==> src/rtl/find_max_pkg.sv <==
// ---------------------------------------------------------------------------
// find_max_pkg : shared defaults, state encoding and counter sizing (rev 1.0)
// ---------------------------------------------------------------------------
`timescale 1ns/1ps
`default_nettype none

package find_max_pkg;

  localparam int DATA_W_DEF = 32;

  typedef enum logic [1:0] {
    ST_IDLE   = 2'd0,
    ST_ACCUM  = 2'd1,
    ST_RESULT = 2'd2
  } state_e;

  // Width able to represent 0..frame_len, never less than one bit.
  function automatic int cnt_width(input int frame_len);
    int w;
    w = $clog2(frame_len + 1);
    return (w < 1) ? 1 : w;
  endfunction

endpackage

`default_nettype wire

==> src/rtl/find_max_unit_if.sv <==
// ---------------------------------------------------------------------------
// find_max_unit_if : sample-in / result-out vld-busy channels (rev 1.0)
// ---------------------------------------------------------------------------
`timescale 1ns/1ps
`default_nettype none

interface find_max_unit_if import find_max_pkg::*; #(
  parameter int DATA_W = DATA_W_DEF
);

  logic              x_in_vld;
  logic              x_in_busy;
  logic [DATA_W-1:0] x_in_data;
  logic              ret_out_vld;
  logic              ret_out_busy;
  logic [DATA_W-1:0] ret_out_data;

  modport master (
    output x_in_vld, x_in_data, ret_out_busy,
    input  x_in_busy, ret_out_vld, ret_out_data
  );

  modport slave (
    input  x_in_vld, x_in_data, ret_out_busy,
    output x_in_busy, ret_out_vld, ret_out_data
  );

endinterface

`default_nettype wire

==> src/rtl/find_max_unit.sv <==
// ---------------------------------------------------------------------------
// find_max_unit : signed maximum of each FRAME_LEN-sample frame (rev 1.0)
// ---------------------------------------------------------------------------
`timescale 1ns/1ps
`default_nettype none

module find_max_unit import find_max_pkg::*; #(
  parameter int FRAME_LEN = 8,
  parameter int DATA_W    = DATA_W_DEF
) (
  input  logic           clk,
  input  logic           rst,
  find_max_unit_if.slave bus
);

  localparam int               CNT_W    = cnt_width(FRAME_LEN);
  localparam logic [CNT_W-1:0] LAST_CNT = CNT_W'(FRAME_LEN - 1);

  state_e                   state_q, state_d;
  logic [CNT_W-1:0]         count_q, count_d;
  logic signed [DATA_W-1:0] max_q, max_d;
  logic                     x_in_busy_q, x_in_busy_d;
  logic                     ret_out_vld_q, ret_out_vld_d;
  logic [DATA_W-1:0]        ret_out_data_q, ret_out_data_d;

  logic                     x_fire;
  logic                     ret_fire;
  logic signed [DATA_W-1:0] sample;
  logic signed [DATA_W-1:0] next_max;

  assign sample   = $signed(bus.x_in_data);
  assign x_fire   = bus.x_in_vld & ~x_in_busy_q;
  assign ret_fire = ret_out_vld_q & ~bus.ret_out_busy;
  // First sample of a frame seeds the running max regardless of value.
  assign next_max = ((count_q == '0) || (sample > max_q)) ? sample : max_q;

  always_comb begin
    state_d        = state_q;
    count_d        = count_q;
    max_d          = max_q;
    ret_out_data_d = ret_out_data_q;

    case (state_q)
      ST_IDLE: begin
        state_d = ST_ACCUM;
      end
      ST_ACCUM: begin
        if (x_fire) begin
          max_d = next_max;
          if (count_q == LAST_CNT) begin
            state_d        = ST_RESULT;
            count_d        = '0;
            ret_out_data_d = next_max;
          end else begin
            count_d = count_q + CNT_W'(1);
          end
        end
      end
      ST_RESULT: begin
        if (ret_fire) begin
          state_d = ST_ACCUM;
          count_d = '0;
        end
      end
      default: begin
        state_d = ST_IDLE;
      end
    endcase

    // Handshake outputs are registered, so they are derived from the next state.
    x_in_busy_d   = (state_d != ST_ACCUM);
    ret_out_vld_d = (state_d == ST_RESULT);
  end

  always_ff @(posedge clk) begin
    if (!rst) begin
      state_q        <= ST_IDLE;
      count_q        <= '0;
      max_q          <= '0;
      x_in_busy_q    <= 1'b1;
      ret_out_vld_q  <= 1'b0;
      ret_out_data_q <= '0;
    end else begin
      state_q        <= state_d;
      count_q        <= count_d;
      max_q          <= max_d;
      x_in_busy_q    <= x_in_busy_d;
      ret_out_vld_q  <= ret_out_vld_d;
      ret_out_data_q <= ret_out_data_d;
    end
  end

  assign bus.x_in_busy    = x_in_busy_q;
  assign bus.ret_out_vld  = ret_out_vld_q;
  assign bus.ret_out_data = ret_out_data_q;

endmodule

`default_nettype wire
==> src/flat_wrapper.sv <==
// flat-port wrapper written by rule: the top's interface ports become plain ports
module find_max_unit_flat import find_max_pkg::*;
#(
  parameter int FRAME_LEN = 8,
  parameter int DATA_W    = DATA_W_DEF
)
  (clk, rst, bus_x_in_vld, bus_x_in_data, bus_ret_out_busy, bus_x_in_busy, bus_ret_out_vld, bus_ret_out_data);
  find_max_unit_if #(.DATA_W(DATA_W)) bus_i ();
  input  logic clk;
  input  logic rst;
  input wire logic [$bits(bus_i.x_in_vld)-1:0] bus_x_in_vld;
  input wire logic [$bits(bus_i.x_in_data)-1:0] bus_x_in_data;
  input wire logic [$bits(bus_i.ret_out_busy)-1:0] bus_ret_out_busy;
  output wire logic [$bits(bus_i.x_in_busy)-1:0] bus_x_in_busy;
  output wire logic [$bits(bus_i.ret_out_vld)-1:0] bus_ret_out_vld;
  output wire logic [$bits(bus_i.ret_out_data)-1:0] bus_ret_out_data;
  assign bus_i.x_in_vld = bus_x_in_vld;
  assign bus_i.x_in_data = bus_x_in_data;
  assign bus_i.ret_out_busy = bus_ret_out_busy;
  assign bus_x_in_busy = bus_i.x_in_busy;
  assign bus_ret_out_vld = bus_i.ret_out_vld;
  assign bus_ret_out_data = bus_i.ret_out_data;
  find_max_unit #(.FRAME_LEN(FRAME_LEN), .DATA_W(DATA_W)) u_core (.clk(clk), .rst(rst), .bus(bus_i));
endmodule
==> config.mk <==
export PLATFORM = asap7
export DESIGN_NAME = find_max_unit_flat
export DESIGN_NICKNAME = d
export VERILOG_FILES = /design/src/rtl/find_max_pkg.sv /design/src/rtl/find_max_unit_if.sv /design/src/rtl/find_max_unit.sv /design/src/flat_wrapper.sv
export SDC_FILE = /design/constraint.sdc
export NUM_CORES = 1
export LEC_CHECK = 0
export BUFFER_PORTS_ARGS = -buffer_cell BUFx2_ASAP7_75t_R
export CAP_MARGIN = 20
export CORE_MARGIN = 0.75
export CORE_UTILIZATION = 59
export CORNER = TC
export CTS_BUF_LIST = BUFx16f_ASAP7_75t_R
export DETAILED_ROUTE_END_ITERATION = 6
export PLACE_DENSITY_LB_ADDON = 0.08
export SYNTH_ARGS = -nofsm -noshare
export SYNTH_HDL_FRONTEND = slang
export SYNTH_SLANG_ARGS = --single-unit
==> constraint.sdc <==
# times in ps, capacitances in fF
create_clock -name clk -period 460 [get_ports clk]
set_input_delay 23 -clock clk [delete_from_list [all_inputs] [get_ports clk]]
set_output_delay 23 -clock clk [all_outputs]
set_load 1 [all_outputs]
==> asap7_excerpts/config.mk <==
# Excerpt of asap7/config.mk
# A value set with ?= is a default, which the design's own settings replace.
export DONT_USE_CELLS          = *x1p*_ASAP7* *xp*_ASAP7*
export DONT_USE_CELLS          += SDF* ICG*
export IO_PLACER_H             ?= M4
export IO_PLACER_V             ?= M5
export PLACE_DENSITY ?= 0.60
export MIN_ROUTING_LAYER       ?= M2
export MIN_CLK_ROUTING_LAYER   ?= M4
export MAX_ROUTING_LAYER       ?= M7
==> asap7_excerpts/tech.lef <==
# Excerpt of asap7/lef/asap7_tech_1x_201209.lef
LAYER M1
  TYPE ROUTING ;
  DIRECTION VERTICAL ;
  PITCH 0.036 ;
  WIDTH 0.018 ;
END M1
LAYER M2
  TYPE ROUTING ;
  DIRECTION HORIZONTAL ;
  WIDTH 0.018 ;
  PITCH 0.045 0.036 ;
END M2
LAYER M3
  TYPE ROUTING ;
  DIRECTION VERTICAL ;
  PITCH 0.036 ;
  WIDTH 0.018 ;
END M3
LAYER M4
  TYPE ROUTING ;
  DIRECTION HORIZONTAL ;
  PITCH 0.048 ;
  WIDTH 0.024 ;
END M4
LAYER M5
  TYPE ROUTING ;
  DIRECTION VERTICAL ;
  PITCH 0.048 ;
  WIDTH 0.024 ;
END M5
LAYER M6
  TYPE ROUTING ;
  DIRECTION HORIZONTAL ;
  PITCH 0.064 ;
  WIDTH 0.032 ;
END M6
LAYER M7
  TYPE ROUTING ;
  DIRECTION VERTICAL ;
  PITCH 0.064 ;
  WIDTH 0.032 ;
  TYPE ROUTING ;
  DIRECTION VERTICAL ;
END M7
# Excerpt of asap7/lef/asap7sc7p5t_28_R_1x_220121a.lef
SITE asap7sc7p5t
  CLASS CORE ;
  SIZE 0.054 BY 0.270 ;
END asap7sc7p5t
==> asap7_excerpts/setRC.tcl <==
# Excerpt of asap7/setRC.tcl
# Resistance in kohm and capacitance in fF, per um of wire. Final timing uses extracted values instead.
set_layer_rc -layer M2 -resistance 4.62311E-02 -capacitance 1.84542E-01
set_layer_rc -layer M3 -resistance 3.63251E-02 -capacitance 1.53955E-01
set_layer_rc -layer M4 -resistance 2.03083E-02 -capacitance 1.89434E-01
set_layer_rc -layer M5 -resistance 1.93005E-02 -capacitance 1.71593E-01
set_layer_rc -layer M6 -resistance 1.18619E-02 -capacitance 1.76146E-01
set_layer_rc -layer M7 -resistance 1.25311E-02 -capacitance 1.47030E-01
set_wire_rc -signal -resistance 3.23151E-02 -capacitance 1.73323E-01
set_wire_rc -clock -resistance 5.13971E-02 -capacitance 1.44549E-01
==> asap7_excerpts/cells.lib <==
/* Excerpt of the cell library that the flow read, with its values unchanged. Cells: for some kinds
   of gate, the type with the most instances after synthesis (run 1). Some cells of the worst setup
   path after synthesis (run 1) are included. Delay tables are given for some arcs of that path, cut
   to the rows and columns near its slews and loads. Where several tables fit an arc's edges, the
   slowest sets its delay; tables that set no delay on this path are left out. All files have the
   units and conditions of the first. Other cells, attributes and tables are omitted. */
/* asap7/lib/NLDM/asap7sc7p5t_AO_RVT_TT_nldm_211120.lib.gz */
library (asap7sc7p5t_AO_RVT_TT_nldm_211120) {
  delay_model : table_lookup;
  capacitive_load_unit (1,ff);
  leakage_power_unit : "1pW";
  time_unit : "1ps";
  voltage_unit : "1V";
  nom_temperature : 25;
  nom_voltage : 0.7;
  operating_conditions (PVT_0P7V_25C) {
    process : 1;
    temperature : 25;
    voltage : 0.7;
  }
  lu_table_template (delay_template_7x7_x1) {
    variable_1 : input_net_transition;
    variable_2 : total_output_net_capacitance;
  }
  cell (AO221x1_ASAP7_75t_R) {
    area : 0.1458;
    pin (Y) {
      direction : output;
      function : "(A1 * A2) + (B1 * B2) + (C)";
      max_capacitance : 46.08;
      timing () {
        related_pin : "B1";
        timing_sense : positive_unate;
        timing_type : combinational;
        when : "(A1 * !A2 * B2 * !C)";
        cell_rise (delay_template_7x7_x1) {
          index_1 ("10, 20");
          index_2 ("1.44, 2.88, 5.76");
          values ( \
            "28.224, 34.6834, 46.4951", \
            "31.3968, 37.8571, 49.6886" \
          );
        }
      }
    }
    pin (A1) {
      direction : input;
      capacitance : 0.47191;
    }
    pin (A2) {
      direction : input;
      capacitance : 0.437606;
    }
    pin (B1) {
      direction : input;
      capacitance : 0.517836;
    }
    pin (B2) {
      direction : input;
      capacitance : 0.484954;
    }
    pin (C) {
      direction : input;
      capacitance : 0.481658;
    }
  }
}
/* asap7/lib/NLDM/asap7sc7p5t_INVBUF_RVT_TT_nldm_220122.lib.gz */
library (asap7sc7p5t_INVBUF_RVT_TT_nldm_211120) {
  lu_table_template (delay_template_7x7_x1) {
    variable_1 : input_net_transition;
    variable_2 : total_output_net_capacitance;
  }
  cell (BUFx6f_ASAP7_75t_R) {
    area : 0.1458;
    pin (Y) {
      direction : output;
      function : "A";
      max_capacitance : 184.32;
      timing () {
        related_pin : "A";
        timing_sense : positive_unate;
        timing_type : combinational;
        cell_fall (delay_template_7x7_x1) {
          index_1 ("5, 10, 20, 40");
          index_2 ("2.88, 5.76, 11.52, 23.04");
          values ( \
            "15.8558, 18.1043, 21.8641, 28.5753", \
            "17.6858, 19.9362, 23.7036, 30.4251", \
            "21.2604, 23.4789, 27.2467, 33.9522", \
            "27.2737, 29.6023, 33.501, 40.2615" \
          );
        }
      }
    }
    pin (A) {
      direction : input;
      capacitance : 1.20287;
    }
  }
  cell (INVx1_ASAP7_75t_R) {
    area : 0.04374;
    leakage_power () {
      value : 51.1588;
    }
    pin (Y) {
      direction : output;
      function : "!A";
      max_capacitance : 46.08;
    }
    pin (A) {
      direction : input;
      capacitance : 0.619928;
    }
  }
}
/* asap7/lib/NLDM/asap7sc7p5t_OA_RVT_TT_nldm_211120.lib.gz */
library (asap7sc7p5t_OA_RVT_TT_nldm_211120) {
  cell (OA211x2_ASAP7_75t_R) {
    area : 0.11664;
    leakage_power () {
      value : 158.446;
    }
    pin (Y) {
      direction : output;
      function : "(A1 * B * C) + (A2 * B * C)";
      max_capacitance : 92.16;
    }
    pin (A1) {
      direction : input;
      capacitance : 0.488092;
    }
    pin (A2) {
      direction : input;
      capacitance : 0.516908;
    }
    pin (B) {
      direction : input;
      capacitance : 0.393812;
    }
    pin (C) {
      direction : input;
      capacitance : 0.404454;
    }
  }
}
/* asap7/lib/NLDM/asap7sc7p5t_SEQ_RVT_TT_nldm_220123.lib */
library (asap7sc7p5t_SEQ_RVT_TT_nldm_220123) {
  lu_table_template (delay_template_7x7) {
    variable_1 : input_net_transition;
    variable_2 : total_output_net_capacitance;
  }
  cell (DFFHQNx1_ASAP7_75t_R) {
    area : 0.2916;
    leakage_power () {
      value : 229.737;
    }
    pin (QN) {
      direction : output;
      function : "IQN";
      max_capacitance : 46.08;
      timing () {
        related_pin : "CLK";
        timing_sense : non_unate;
        timing_type : rising_edge;
        cell_rise (delay_template_7x7) {
          index_1 ("5, 10, 20");
          index_2 ("2.88, 5.76");
          values ( \
            "59.6949, 73.0025", \
            "61.4278, 74.7336", \
            "64.6866, 77.9935" \
          );
        }
      }
    }
    pin (CLK) {
      direction : input;
      capacitance : 0.474736;
    }
    pin (D) {
      direction : input;
      capacitance : 0.558822;
    }
    ff (IQN,IQNN) {
      clocked_on : "CLK";
      next_state : "!D";
    }
  }
}
/* asap7/lib/NLDM/asap7sc7p5t_SIMPLE_RVT_TT_nldm_211120.lib.gz */
library (asap7sc7p5t_SIMPLE_RVT_TT_nldm_211120) {
  lu_table_template (delay_template_7x7_x1) {
    variable_1 : input_net_transition;
    variable_2 : total_output_net_capacitance;
  }
  cell (AND2x2_ASAP7_75t_R) {
    area : 0.08748;
    leakage_power () {
      value : 149.786;
    }
    pin (Y) {
      direction : output;
      function : "(A * B)";
      max_capacitance : 92.16;
    }
    pin (A) {
      direction : input;
      capacitance : 0.483326;
    }
    pin (B) {
      direction : input;
      capacitance : 0.526322;
    }
  }
  cell (AND5x1_ASAP7_75t_R) {
    area : 0.11664;
    pin (Y) {
      direction : output;
      function : "(A * B * C * D * E)";
      max_capacitance : 368.64;
      timing () {
        related_pin : "E";
        timing_sense : positive_unate;
        timing_type : combinational;
        cell_rise (delay_template_7x7_x1) {
          index_1 ("5, 10, 20, 40");
          index_2 ("5.76, 11.52");
          values ( \
            "60.6385, 84.1885", \
            "61.6169, 85.1596", \
            "63.2084, 86.7433", \
            "65.7611, 89.3145" \
          );
        }
      }
    }
    pin (A) {
      direction : input;
      capacitance : 0.515454;
    }
    pin (B) {
      direction : input;
      capacitance : 0.467662;
    }
    pin (C) {
      direction : input;
      capacitance : 0.466734;
    }
    pin (D) {
      direction : input;
      capacitance : 0.468173;
    }
    pin (E) {
      direction : input;
      capacitance : 0.505024;
    }
  }
  cell (OR4x1_ASAP7_75t_R) {
    area : 0.10206;
    pin (Y) {
      direction : output;
      function : "(A) + (B) + (C) + (D)";
      max_capacitance : 46.08;
      timing () {
        related_pin : "D";
        timing_sense : positive_unate;
        timing_type : combinational;
        cell_fall (delay_template_7x7_x1) {
          index_1 ("10, 20");
          index_2 ("0.72, 1.44, 2.88");
          values ( \
            "37.6846, 41.7428, 48.3407", \
            "39.549, 43.6281, 50.2253" \
          );
        }
      }
    }
    pin (A) {
      direction : input;
      capacitance : 0.596175;
    }
    pin (B) {
      direction : input;
      capacitance : 0.551855;
    }
    pin (C) {
      direction : input;
      capacitance : 0.547777;
    }
    pin (D) {
      direction : input;
      capacitance : 0.567232;
    }
  }
  cell (XOR2x1_ASAP7_75t_R) {
    area : 0.17496;
    pin (Y) {
      direction : output;
      function : "(A * !B) + (!A * B)";
      max_capacitance : 46.08;
      timing () {
        related_pin : "A";
        timing_sense : positive_unate;
        timing_type : combinational;
        when : "!B";
        cell_rise (delay_template_7x7_x1) {
          index_1 ("20, 40, 80");
          index_2 ("0.72, 1.44");
          values ( \
            "22.1141, 25.1742", \
            "26.7859, 29.843", \
            "33.1497, 36.1852" \
          );
        }
      }
    }
    pin (A) {
      direction : input;
      capacitance : 1.519;
    }
    pin (B) {
      direction : input;
      capacitance : 1.52258;
    }
  }
}
======== Yosys cells after proc, flatten, opt, wreduce, memory -nomap -nowiden ========
Index checks and enable logic that the tools add are counted.
storage, ports and cells
  register bits ........................... 72
  bits of input ports ..................... 36
  output and inout port bits .............. 34
  logic and storage cells ................. 35
operators by class
  $add $sub $neg .......................... 1
  order comparisons ....................... 1
  equal/unequal tests ..................... 7
  mux-type cells .......................... 9
  bitwise gates (word level) .............. 4
  reductions and logical operators ........ 7
operators with widths
  kind                                                                      number
  32-bit > comparator                                                       1
  32-bit 2-to-1 mux                                                         1
  4-bit 2-to-1 mux                                                          3
  4-bit case mux with 2 select lines                                        1
  2-bit 2-to-1 mux                                                          3
  2-bit by 1-bit inequality test with 1-bit output (second input constant)  3
  2-bit case mux with 3 select lines                                        1
  3-bit AND reduction                                                       2
  4-bit by 1-bit adder with 4-bit output (second input constant)            1
  2-bit == test (second input constant)                                     2
  4-bit by 3-bit == test with 1-bit output (second input constant)          1
  4-bit logical NOT                                                         1
  1-bit bitwise AND                                                         2
  2-bit by 1-bit == test with 1-bit output (second input constant)          1
  2-bit logical NOT                                                         1
  1-bit NOT                                                                 2
  2-bit AND reduction                                                       1
  2-bit nonzero test                                                        1
  1-bit logical OR                                                          1

======== Longest topological paths before layout ========
Gate-level depths: netlist (run 1).
  word-level depth ........................ 5
  mapped depth ............................ 10
  mapped depth without buffers ............ 8

======== Worst setup path before layout (run 1) ========
Ideal clock, no wire load.
  path kind ............................... register to register
  from .................................... reg u_core.max_q[25]
  to ...................................... reg u_core.ret_out_data_q[8], in the netlist u_core.bus.ret_out_data[8]
  library setup time ...................... 6.8 ps
  arrival time ............................ 374.6 ps
  data required time ...................... 453.2 ps
  setup slack ............................. 78.6 ps
  stages on the path, launching flop included .. 11
  path buffers ............................ 2
  period minus slack after synthesis ...... 381.4 ps
  cell sequence ........................... DFFHQNx1 -> XOR2x1 -> AND5x1 -> AND4x1 -> AND4x1 -> AO221x1 -> AOI221x1 -> BUFx6f -> BUFx6f -> OR4x1 -> OA211x2
on the way
  cells in the longest elaborated chain, start to end .. 3
RTL lines
  item                    line                 text
  start, declared         find_max_unit.sv:21  logic signed [DATA_W-1:0] max_q, max_d;
  start signal, assigned  find_max_unit.sv:86  max_q <= max_d;
  32-bit > comparator     find_max_unit.sv:35  assign next_max = ((count_q == '0) || (sample > max_q)) ? sample : max_q;
  1-bit logical OR        find_max_unit.sv:35
  32-bit 2-to-1 mux       find_max_unit.sv:35
  end signal, assigned    find_max_unit.sv:89  ret_out_data_q <= ret_out_data_d;
  end, declared           find_max_unit.sv:24  logic [DATA_W-1:0] ret_out_data_q, ret_out_data_d;
Every way passes these cells.
A chain may end at the register's enable or synchronous reset.

======== Worst setup path after layout (run 1) ========
  from .................................... reg u_core.max_q[25]
  to ...................................... reg u_core.ret_out_data_q[25], in the netlist u_core.bus.ret_out_data[25]
on the way
  cells in the longest elaborated chain, start to end .. 3
RTL lines
  item                   line
  32-bit > comparator    find_max_unit.sv:35
  1-bit logical OR       find_max_unit.sv:35
  32-bit 2-to-1 mux (*)  find_max_unit.sv:35
Mark *: on every way between the ends. The rest lies on a longest branch, timed or not.

======== Use of the excerpt's cells after synthesis (run 1) ========
instances and area
  cell                           number  total area (µm²)
  AND2x2                         77      6.736
  INVx1                          76      3.324
  OA211x2                        75      8.748
  DFFHQNx1                       71      20.704
  OR4x1                          32      3.266
  XOR2x1                         8       1.400
  AO221x1                        6       0.875
  BUFx6f                         6       0.875
  AND5x1                         4       0.467
  types not in the excerpt (20)  248     24.786
  all cells                      603     71.180

======== Cell delays on the worst setup path before layout (run 1) ========
Ideal clock, no wire load.
launch
  path kind ............................... register to register
  clock arrival at the launching flip-flop .. 0.0 ps
arcs
  cell      arc        edges         slew at the input (ps)  fanout  output load (fF)  cell delay (ps)  output arrival (ps)
  DFFHQNx1  CLK to QN  rise to rise  0.0                     4       3.11              59.0             59.0
  XOR2x1    A to Y     rise to rise  39.0                    1       0.51              25.6             84.7
  AND5x1    E to Y     rise to rise  17.1                    2       0.96              43.1             127.8
  AND4x1    B to Y     rise to rise  18.7                    4       2.03              37.9             165.7
  AND4x1    B to Y     rise to rise  25.8                    1       0.52              31.4             197.1
  AO221x1   B1 to Y    rise to rise  13.1                    2       1.65              30.2             227.2
  AOI221x1  A2 to Y    rise to fall  21.3                    2       1.74              25.4             252.7
  BUFx6f    A to Y     fall to fall  35.9                    10      7.68              29.6             282.3
  BUFx6f    A to Y     fall to fall  14.2                    10      5.67              21.4             303.7
  OR4x1     D to Y     fall to fall  11.2                    1       0.39              36.0             339.7
  OA211x2   B to Y     fall to fall  11.7                    1       0.56              34.9             374.6
at the end point
  arrival time ............................ 374.6 ps
  data required time ...................... 453.2 ps
  setup slack ............................. 78.6 ps

==> reports/summary.txt, run 1 <==
Drt wl/cell -> 2.00 um
Nets -> 684
PortBufs -> 69
Die W -> 12.5 um
Cell family with the largest share of critical-path delay -> simple AND/OR/NAND/NOR gates
WHS Path Cells -> 3
Min-delay worst type -> input port to flip-flop
Net Sw Power -> 0.120 mW
F_max -> 2.27 GHz
Worst R2R End -> u_core.bus.ret_out_data[25]
Setup crit start kind -> flip-flop
Synth area leader -> DFFHQNx1
Vias -> 5,522
Placed Instances -> 717
Post-DRT Antenna Nets -> 0
M2 usage -> 26.1%
Xor-xnor portion of the synthesized cell area -> 5.80%
Worst Path Arrival -> 481 ps
Post-CTS Resized -> 0
FP Rows -> 40
Crit path largest cell delay -> 64 ps
CTS max path bufs -> 2
Nets in the synthesized netlist -> 639
Sum Neg Setup Slack -> 0 ps
Total CTS buffers -> 9
Setup CP Type -> flip-flop to flip-flop
Min Tclk post-route -> 440 ps
IO Count -> 70
CTS tree -> done
Hold Fails Final Rpt -> 0
Area Overhead vs Synth -> 11.5%
Non-Filler Instances -> 733
Synth area leaders -> DFFHQNx1 (29%), OA211x2 (12%), AND2x2 (9.5%), OA21x2 (5.6%), AO21x1 (5.0%)
Cts hold-fix bufs -> 0
Internal power -> 0.372 mW
Synth async-reset ratio -> 0%
Vias in the first global route -> 5,305
Status -> completed
Root Driver -> BUFx16f
H-tree depth -> 3
Clock Latency Late Sink -> 47 ps
Most Frequent Cell on Critical Path -> AND4x1
Synth unique cells -> 29
Pin count of the biggest net entering global routing -> 63
Final Skew -> 3.50 ps
Synth top area share -> 29.1%
Clock sinks -> 71
Simple-gate share of the synthesized area -> 24.7%
First-pass DRT Iterations -> 3
Drt via density -> 7.53
Reg2Reg Setup Slack -> 20 ps
Worst Hold End -> u_core.bus.ret_out_vld
Gr usage total -> 11.8%
CP Max Fanout -> 34
Initial DRC count -> 143
Kind of end point of the critical path -> flip-flop
Drt drc -> 0
Sequential power share -> 39.4%
Post-synthesis compound-gate area fraction -> 29.1%
Cell area after synthesis -> 71.2 um^2
Critical path data required time -> 500 ps
VDD IR max -> 4.17 mV
Final Power -> 0.492 mW
Mapped Cells -> 603
M3 Use GR -> 24.6%
Die height -> 12.5 um
Worst Path Buf+Inv -> 1
Clock transition at path regs -> 11 ps
Final WL -> 1470 um
Number of diodes -> 0
Placer Congestion -> 0.539
Starting Density -> 60.1%
Number of buffers added for setup after CTS -> 0
Power per Cell Area -> 6200 mW/mm^2
FF-to-FF path depth -> 9
Actual slew at the worst max-slew pin -> 151 ps
Util after Layout -> 67.1%
Dpl hpwl -> 965 um
Logic pwr share -> 13.1%
YS warnings -> 1
Max_cap viols -> 0
First-pass GRT wire length -> 2380 um
M4 GRT Util -> 2.59%
Adder-cell share of the synthesized area -> 1.11%
Die area -> 156 um^2
Final setup viols -> 0
Max stage delay cell, worst path -> DFFHQNx1
Crit share post-route -> 95.7%
Clk pwr share -> 47.4%
Critical-path cell list -> XOR2x1 -> AND5x1 -> AND4x1 -> AND4x1 -> AO221x1 -> AOI221x1 -> BUFx3 -> OR4x1 -> OA211x2
Fin. max-slew vios -> 0
Synth Register Bits -> 71
Hold WS -> 19.1 ps
Hold path start -> bus_ret_out_busy
RSZ-0062 raised after global routing -> false
Share of post-route cells with drive strength above 1 -> 50.2%
Busiest grt layer -> M2
Leak -> 80.9 nW
Remaining Overflow, GRT -> 0
RR Startpoint -> u_core.max_q[25]
Core area -> 118 um^2
Net Sw Frac -> 24.3%
Main synth FF type -> DFFHQNx1
Syn Area/Cell -> 0.118 um^2
Largest family of logic cells by synthesized area -> compound AO/OA/AOI/OAI gates
Max_slew headroom -> 52.8%
Register area share after synthesis -> 29.1%
## layout make-up
class	instances	area, um^2
multi-input cells	408	43.2
fillers	651	39.0
flip-flops and latches	71	20.7
repair buffers	82	6.28
inverters	76	3.32
clock buffers	10	3.21
well taps	80	2.33
clock inverters	6	0.321
## cells in the mapped netlist, drive strengths merged, types with 2 or more instances
master,count
AND2,77
AND3,5
AND4,9
AND5,4
AO21,41
AO22,13
AO221,6
AO32,3
AOI221,2
BUF,48
DFFHQN,71
INV,76
MAJ,6
NAND2,7
NOR2,6
NOR3,2
OA21,39
OA211,75
OAI21,3
OR2,15
OR3,34
OR4,32
XOR2,25
## registers in the layout, indices dropped and copies added, names as in the netlist
register and cells:
u_core.bus.ret_out_data 32, u_core.max_q 32, u_core.count_q 4, u_core.bus.ret_out_vld 1, u_core.bus.x_in_busy 1, u_core.state_q 1
## metal layers
metal  vias up  share of wire [%]  wire, um
M6           0                  0         0
M5           0                3.5        51
M7           -                  0         0
M2        2965                 38       554
M4          58                8.0       117
M1        2205                  -         -
M3         294                 51       741
## tightest hold or removal path: stages
cell    delay [ps]
BUFx2           17
AO21x1          20
AND2x2          18
## power groups by stage
stage	registers [mW]	clock network, mW	logic [mW]
6_report	0.194	0.233	0.0645
5_1_grt	0.194	0.241	0.0675
3_5_place_dp	0.198	0	0.0641
3_3_place_gp	0.198	0	0.0636
4_1_cts	0.194	0.235	0.0644
2_1_floorplan	0.197	0	0.0512
## per-stage QoR
stage	setup slack [ps]	cell area, um^2
final	20.0	79.4
after floorplan	78.6	71.2
after global placement	37.8	75.9
after CTS	26.4	79.4
after global routing	13.1	79.4
after detailed placement	31.8	75.9
## layout by cell type (no fill, tap or decap)
cell,count
BUFx16f,10
BUFx3,11
AND4x1,9
OA211x2,75
OR4x1,32
AO32x1,3
DFFHQNx1,71
AOI21x1,1
BUFx6f,2
AO211x2,1
XOR2x1,8
AO221x1,6
NOR2x1,6
AND2x2,77
OA22x2,1
NAND2x1,7
AO21x1,41
AO22x1,13
OA21x2,39
INVx1,78
AND5x1,4
INVx2,4
NOR3x1,2
BUFx2,69
OR2x2,15
AND3x1,5
AOI221x1,2
OR3x1,34
OAI21x1,3
XOR2x2,17
MAJx2,6
AO31x2,1
## worst max-delay path by stage
stage          cells after the start  slack (ps)                          end        startpoint
6_report                           9          20  u_core.bus.ret_out_data[25]  u_core.max_q[25]
5_1_grt                            9          13  u_core.bus.ret_out_data[26]  u_core.max_q[25]
4_1_cts                            9          26   u_core.bus.ret_out_data[3]  u_core.max_q[25]
3_5_place_dp                       9          32  u_core.bus.ret_out_data[27]  u_core.max_q[25]
3_3_place_gp                       9          38  u_core.bus.ret_out_data[25]  u_core.max_q[25]
2_1_floorplan                     10          79   u_core.bus.ret_out_data[8]  u_core.max_q[25]
## cells by family (layout without fill, tap and decap cells)
kind of cell / after synthesis / count (layout)
flops: 71 / 71
compound gates: 186 / 186
buf+inv: 124 / 174
simple gates: 191 / 191
fa+ha+maj: 6 / 6
xor+xnor: 25 / 25
No activity file was read; power rests on OpenSTA's default activity.
==> run 2: changes to the inputs <==
--- a/config.mk
+++ b/config.mk
@@ -5,12 +5,14 @@
 export SDC_FILE = /design/constraint.sdc
 export NUM_CORES = 1
 export LEC_CHECK = 0
+export ABC_AREA = 1
 export BUFFER_PORTS_ARGS = -buffer_cell BUFx2_ASAP7_75t_R
 export CAP_MARGIN = 20
 export CORE_MARGIN = 0.75
-export CORE_UTILIZATION = 59
+export CORE_UTILIZATION = 54
 export CORNER = TC
 export CTS_BUF_LIST = BUFx16f_ASAP7_75t_R
+export CTS_CLUSTER_SIZE = 24
 export DETAILED_ROUTE_END_ITERATION = 6
 export PLACE_DENSITY_LB_ADDON = 0.08
 export SYNTH_ARGS = -nofsm -noshare
==> constraint.sdc (replaced) <==
# times in ps, capacitances in fF
create_clock -name clk -period 400 [get_ports clk]
set_input_delay 20 -clock clk [delete_from_list [all_inputs] [get_ports clk]]
set_output_delay 20 -clock clk [all_outputs]
set_load 1 [all_outputs]
==> reports/summary.txt, run 2 <==
Most numerous cell in the Yosys netlist -> INVx1
Final Power -> 0.667 mW
Final Skew -> 5.15 ps
VDD IR max -> 2.56 mV
YS warnings -> 1
Setup CP Type -> flip-flop to flip-flop
Most common cell after layout, fill and taps aside -> INVx1
First-pass GRT wire length -> 2440 um
Post-synthesis compound-gate area fraction -> 27.8%
Core area -> 149 um^2
Crit share post-route -> 89.5%
Non-Filler Instances -> 810
Share of post-route cells with drive strength above 1 -> 33.9%
Simple-gate share of the synthesized area -> 30.8%
Pin count of the biggest net entering global routing -> 68
Register area share after synthesis -> 25.5%
Largest family of logic cells by synthesized area -> simple AND/OR/NAND/NOR gates
Die area -> 190 um^2
Synth area leaders -> DFFHQNx1 (25%), AOI21x1 (11%), NAND3x2 (11%), OAI21x1 (7.5%), AO21x1 (7.4%)
Placed Instances -> 793
Placer Congestion -> 0.552
Final WL -> 1450 um
Number of diodes -> 0
H-tree depth -> 3
Nets in the synthesized netlist -> 676
IO Count -> 70
Synth unique cells -> 32
Gr usage total -> 9.89%
Die W -> 13.8 um
Final setup viols -> 0
Adder-cell share of the synthesized area -> 0.161%
F_max -> 2.79 GHz
Clock Latency Late Sink -> 49 ps
Setup crit start kind -> flip-flop
Vias -> 5,300
Dpl hpwl -> 1010 um
RSZ-0062 raised after global routing -> false
Drt drc -> 0
Synth Register Bits -> 71
DR WL M4 -> 81 um
Nets -> 751
Max_cap viols -> 0
Leak -> 77.1 nW
Crit path largest cell delay -> 69 ps
Critical-path cell list -> OR2x2 -> NAND2x1 -> NOR2x1 -> AND3x1 -> NAND3x2 -> INVx2 -> NAND2x1 -> OAI21x1 -> BUFx3 -> NAND3x2 -> NAND2x2 -> AOI21x1
Drt via density -> 6.54
Status -> completed
Worst Path Arrival -> 388 ps
Actual slew at the worst max-slew pin -> 256 ps
Kind of end point of the critical path -> flip-flop
Max_slew headroom -> 20.0%
Starting Density -> 54.6%
Synth top area share -> 25.5%
Commonest cells post-synth -> INVx1 (102), AOI21x1 (80), DFFHQNx1 (71)
Area Overhead vs Synth -> 13.0%
CTS max path bufs -> 2
Most frequent cells in the layout -> INVx1 (102), AOI21x1 (80), DFFHQNx1 (71)
Root Driver -> BUFx16f
Cell area after synthesis -> 81.3 um^2
Number of fill cells -> 844
Clock transition at path regs -> 11 ps
Vias in the first global route -> 5,423
Min Tclk post-route -> 358 ps
Total CTS buffers -> 9
WL M2 -> 589 um
Critical path data required time -> 430 ps
Synth area leader -> DFFHQNx1
Max stage delay cell, worst path -> DFFHQNx1
FP Rows -> 45
Min-delay worst type -> input port to flip-flop
Synth async-reset ratio -> 0%
Main synth FF type -> DFFHQNx1
PortBufs -> 69
Post-CTS Resized -> 0
Post-DRT Antenna Nets -> 0
CP Max Fanout -> 8
Mapped Cells -> 640
Syn Area/Cell -> 0.127 um^2
Power per Cell Area -> 7260 mW/mm^2
Drt wl/cell -> 1.79 um
Sum Neg Setup Slack -> 0 ps
Register area -> 20.7 um^2
Fin. max-slew vios -> 0
Area of the multi-input gates -> 52.6 um^2
Clock sinks -> 71
CTS tree -> done
M3 wire len -> 732 um
Remaining Overflow, GRT -> 0
Hold Fails Final Rpt -> 0
Die height -> 13.8 um
Xor-xnor portion of the synthesized cell area -> 5.94%
Initial DRC count -> 72
First-pass DRT Iterations -> 3
## run 2: cell types whose count changed in the layout (fill, tap and decap cells not counted), moves of 30 or more
cell | previous run | this run
AND2x2 | 77 | 16
NAND2x2 | 0 | 33
OA211x2 | 75 | 1
NAND2x1 | 7 | 48
AOI21x1 | 1 | 80
OAI21x1 | 3 | 52
OR3x1 | 34 | 2
OA21x2 | 39 | 9
NAND3x2 | 0 | 31
OR4x1 | 32 | 1
## run 2: through the flow
step	instance area [um^2]	utilization, %	hold WS, ps	setup WS (ps)
final	91.9	61.7	13.2	42.0
after detailed placement	88.5	59.4	49.0	46.6
after global routing	91.9	61.7	11.0	24.5
after global placement	88.5	59.4	48.4	50.9
after floorplan	81.3	-	27.0	44.3
after CTS	91.9	61.7	10.6	41.6
## run 2: logic make-up after synthesis
kind of cell	count (synthesis)
fa+ha+maj	1
flops	71
buf+inv	141
xor+xnor	30
compound gates	212
simple gates	185
## run 2: worst paths after layout
kind | startpoint | endpoint | slack [ps] | cells after the start
worst max register to register | u_core.max_q[18] | u_core.max_q[24] | 42 | 12
worst min register to register | u_core.count_q[2] | u_core.count_q[2] | 61 | 1
worst max-delay path | u_core.max_q[18] | u_core.max_q[24] | 42 | 12
worst min-delay path | rst | u_core.bus.ret_out_vld | 13 | 3
## run 2: critical path: cells and delay by family (launching register included)
| family | cells | cell delay, ps |
|---|---|---|
| buffers and inverters | 2 | 55 |
| AND/OR/NAND/NOR | 8 | 175 |
| AO/OA/AOI/OAI | 2 | 32 |
| flip-flops | 1 | 69 |
## run 2: metal layers
metal	up-vias	GRT usage, %	share of wire [%]
M1	2169	-	-
M3	203	20.9	51
M7	-	0	0
M6	0	0	0
M5	0	2.57	2.9
M4	52	2.68	5.6
M2	2876	21.7	41
## run 2: power breakdown
group | total [mW] | internal, mW | leakage [nW] | switching [mW]
Sequential | 0.228 | 0.220 | 15.7 | 0.00760
Clock | 0.252 | 0.158 | 4.96 | 0.0940
Combinational | 0.187 | 0.0693 | 56.5 | 0.117
## run 2: repair_timing
| item | in CTS | in global routing |
|---|---|---|
| hold buffers | 1 | 0 |
| setup buffers | 0 | 0 |
| hold endpoints to repair | 1 | 0 |
## run 2: final cells by class
type	count	share of cell area (%)
clock buffers	9	3.14
clock inverters	7	0.444
inverters	107	5.25
multi-input cells	428	57.3
flip-flops and latches	71	22.5
well taps	90	2.86
repair buffers	98	8.47
==> run 3: changes to the inputs <==
--- a/config.mk
+++ b/config.mk
@@ -9,11 +9,12 @@
 export BUFFER_PORTS_ARGS = -buffer_cell BUFx2_ASAP7_75t_R
 export CAP_MARGIN = 20
 export CORE_MARGIN = 0.75
-export CORE_UTILIZATION = 54
+export CORE_UTILIZATION = 55
 export CORNER = TC
-export CTS_BUF_LIST = BUFx16f_ASAP7_75t_R
+export CTS_BUF_LIST = BUFx8_ASAP7_75t_R
 export CTS_CLUSTER_SIZE = 24
 export DETAILED_ROUTE_END_ITERATION = 6
+export GPL_TIMING_DRIVEN = 0
 export PLACE_DENSITY_LB_ADDON = 0.08
 export SYNTH_ARGS = -nofsm -noshare
 export SYNTH_HDL_FRONTEND = slang
==> reports/summary.txt, run 3 (synthesis gave the netlist of run 2 again) <==
Reg2Reg Setup Slack -> 15 ps
CTS tree -> done
Hold Fails Final Rpt -> 0
WL M2 -> 585 um
Starting Density -> 56.3%
H-tree depth -> 3
Initial DRC count -> 68
Dpl hpwl -> 1140 um
Total CTS buffers -> 9
VDD IR max -> 2.56 mV
Vias -> 5,341
Area Overhead vs Synth -> 12.2%
Status -> completed
Clock Latency Late Sink -> 54 ps
Pin count of the biggest net entering global routing -> 12
Die area -> 187 um^2
CP Max Fanout -> 10
CTS max path bufs -> 2
Critical path data required time -> 440 ps
DR WL M4 -> 91 um
Drt drc -> 0
F_max -> 2.60 GHz
Clock transition at path regs -> 15 ps
PortBufs -> 69
Clock sinks -> 71
Max_slew headroom -> 67.1%
Most frequent cells in the layout -> INVx1 (104), BUFx2 (96), AOI21x1 (80)
Post-DRT Antenna Nets -> 0
Core area -> 144 um^2
Die height -> 13.7 um
Vias in the first global route -> 5,387
Drt wl/cell -> 1.80 um
Nets -> 757
Root Driver -> BUFx8
Gr usage total -> 10.5%
Setup CP Type -> flip-flop to flip-flop
Final WL -> 1470 um
Number of fill cells -> 803
Power per Cell Area -> 6480 mW/mm^2
Worst Path Arrival -> 425 ps
First-pass GRT wire length -> 2450 um
Final setup viols -> 0
First-pass DRT Iterations -> 4
Min Tclk post-route -> 385 ps
Setup crit start kind -> flip-flop
Placer Congestion -> 0.562
Fin. max-slew vios -> 0
Most common cell after layout, fill and taps aside -> INVx1
Leak -> 74.6 nW
Final Skew -> 2.82 ps
Number of diodes -> 0
Util after Layout -> 63.2%
Kind of end point of the critical path -> flip-flop
IO Count -> 70
Min-delay worst type -> input port to flip-flop
Sum Neg Setup Slack -> 0 ps
Max_cap viols -> 0
RSZ-0062 raised after global routing -> false
Actual slew at the worst max-slew pin -> 105 ps
Crit share post-route -> 96.2%
Drt via density -> 6.56
M3 wire len -> 736 um
Remaining Overflow, GRT -> 0
FP Rows -> 44
Die W -> 13.7 um
Share of post-route cells with drive strength above 1 -> 34.3%
## run 3: cell count changes in the layout (fill, tap and decap cells not counted), sizes merged
cell	delta
INV	-2
BUF	+8
## run 3: worst paths after layout
kind,start,depth (start not counted),end
setup / recovery,u_core.max_q[28],13,u_core.max_q[8]
hold / removal,rst,3,u_core.bus.ret_out_vld
setup reg to reg,u_core.max_q[28],13,u_core.max_q[8]
hold reg to reg,u_core.count_q[2],1,u_core.count_q[2]
## run 3: where the power goes
part	internal (mW)	total (mW)	leakage [nW]	switching [mW]
sequential	0.218	0.230	15.7	0.0116
combinational	0.0719	0.186	56.0	0.115
clock	0.0963	0.174	2.88	0.0782
total	0.386	0.591	74.6	0.204
## run 3: worst max-delay path, stage by stage (launching register included)
cell and delay (ps):
DFFHQNx1 79, XNOR2x2 50, NOR2x1 17, NAND2x2 17, INVx4 12, NAND2x2 10, NOR2x1 15, OAI21x1 14
AOI21x1 15, OAI21x1 40, BUFx12f 40, NAND3x2 22, NAND2x2 14, AOI21x1 13
## run 3: final cells by class
type	instances	area [um^2]	share of cell area [%]
clock buffers	11	1.92	2.11
repair buffers	70	5.10	5.60
clock inverters	5	0.292	0.320
plain buffers	34	3.16	3.47
inverters	107	4.78	5.24
well taps	88	2.57	2.81
flip-flops and latches	71	20.7	22.7
multi-input cells	428	52.6	57.7
## run 3: routing by layer
metal,GRT usage [%],up-vias,part of all wire [%]
M5,3.55,0,3.5
M1,-,2184,-
M7,0,-,0
M2,23.7,2907,40
M3,21.6,196,50
M4,2.06,54,6.2
M6,0,0,0
## run 3: through the flow
step	power [mW]	setup slack (ps)	instance area [um^2]	instances	hold WS, ps
after floorplan	0.397	44.3	81.3	640	27.0
after global placement	0.422	20.0	88.9	797	47.6
after detailed placement	0.424	13.1	88.9	797	48.1
after CTS	0.595	15.6	91.2	814	4.69
after global routing	0.610	1.76	91.2	814	5.36
final	0.591	15.2	91.2	814	6.65
## run 3: repair_timing
action | in CTS | in global routing
resized for setup | 0 | 1
setup buffers | 0 | 0
setup endpoints to repair | 0 | 7
endpoints found under the hold margin | 1 | 0
hold buffers | 1 | 0
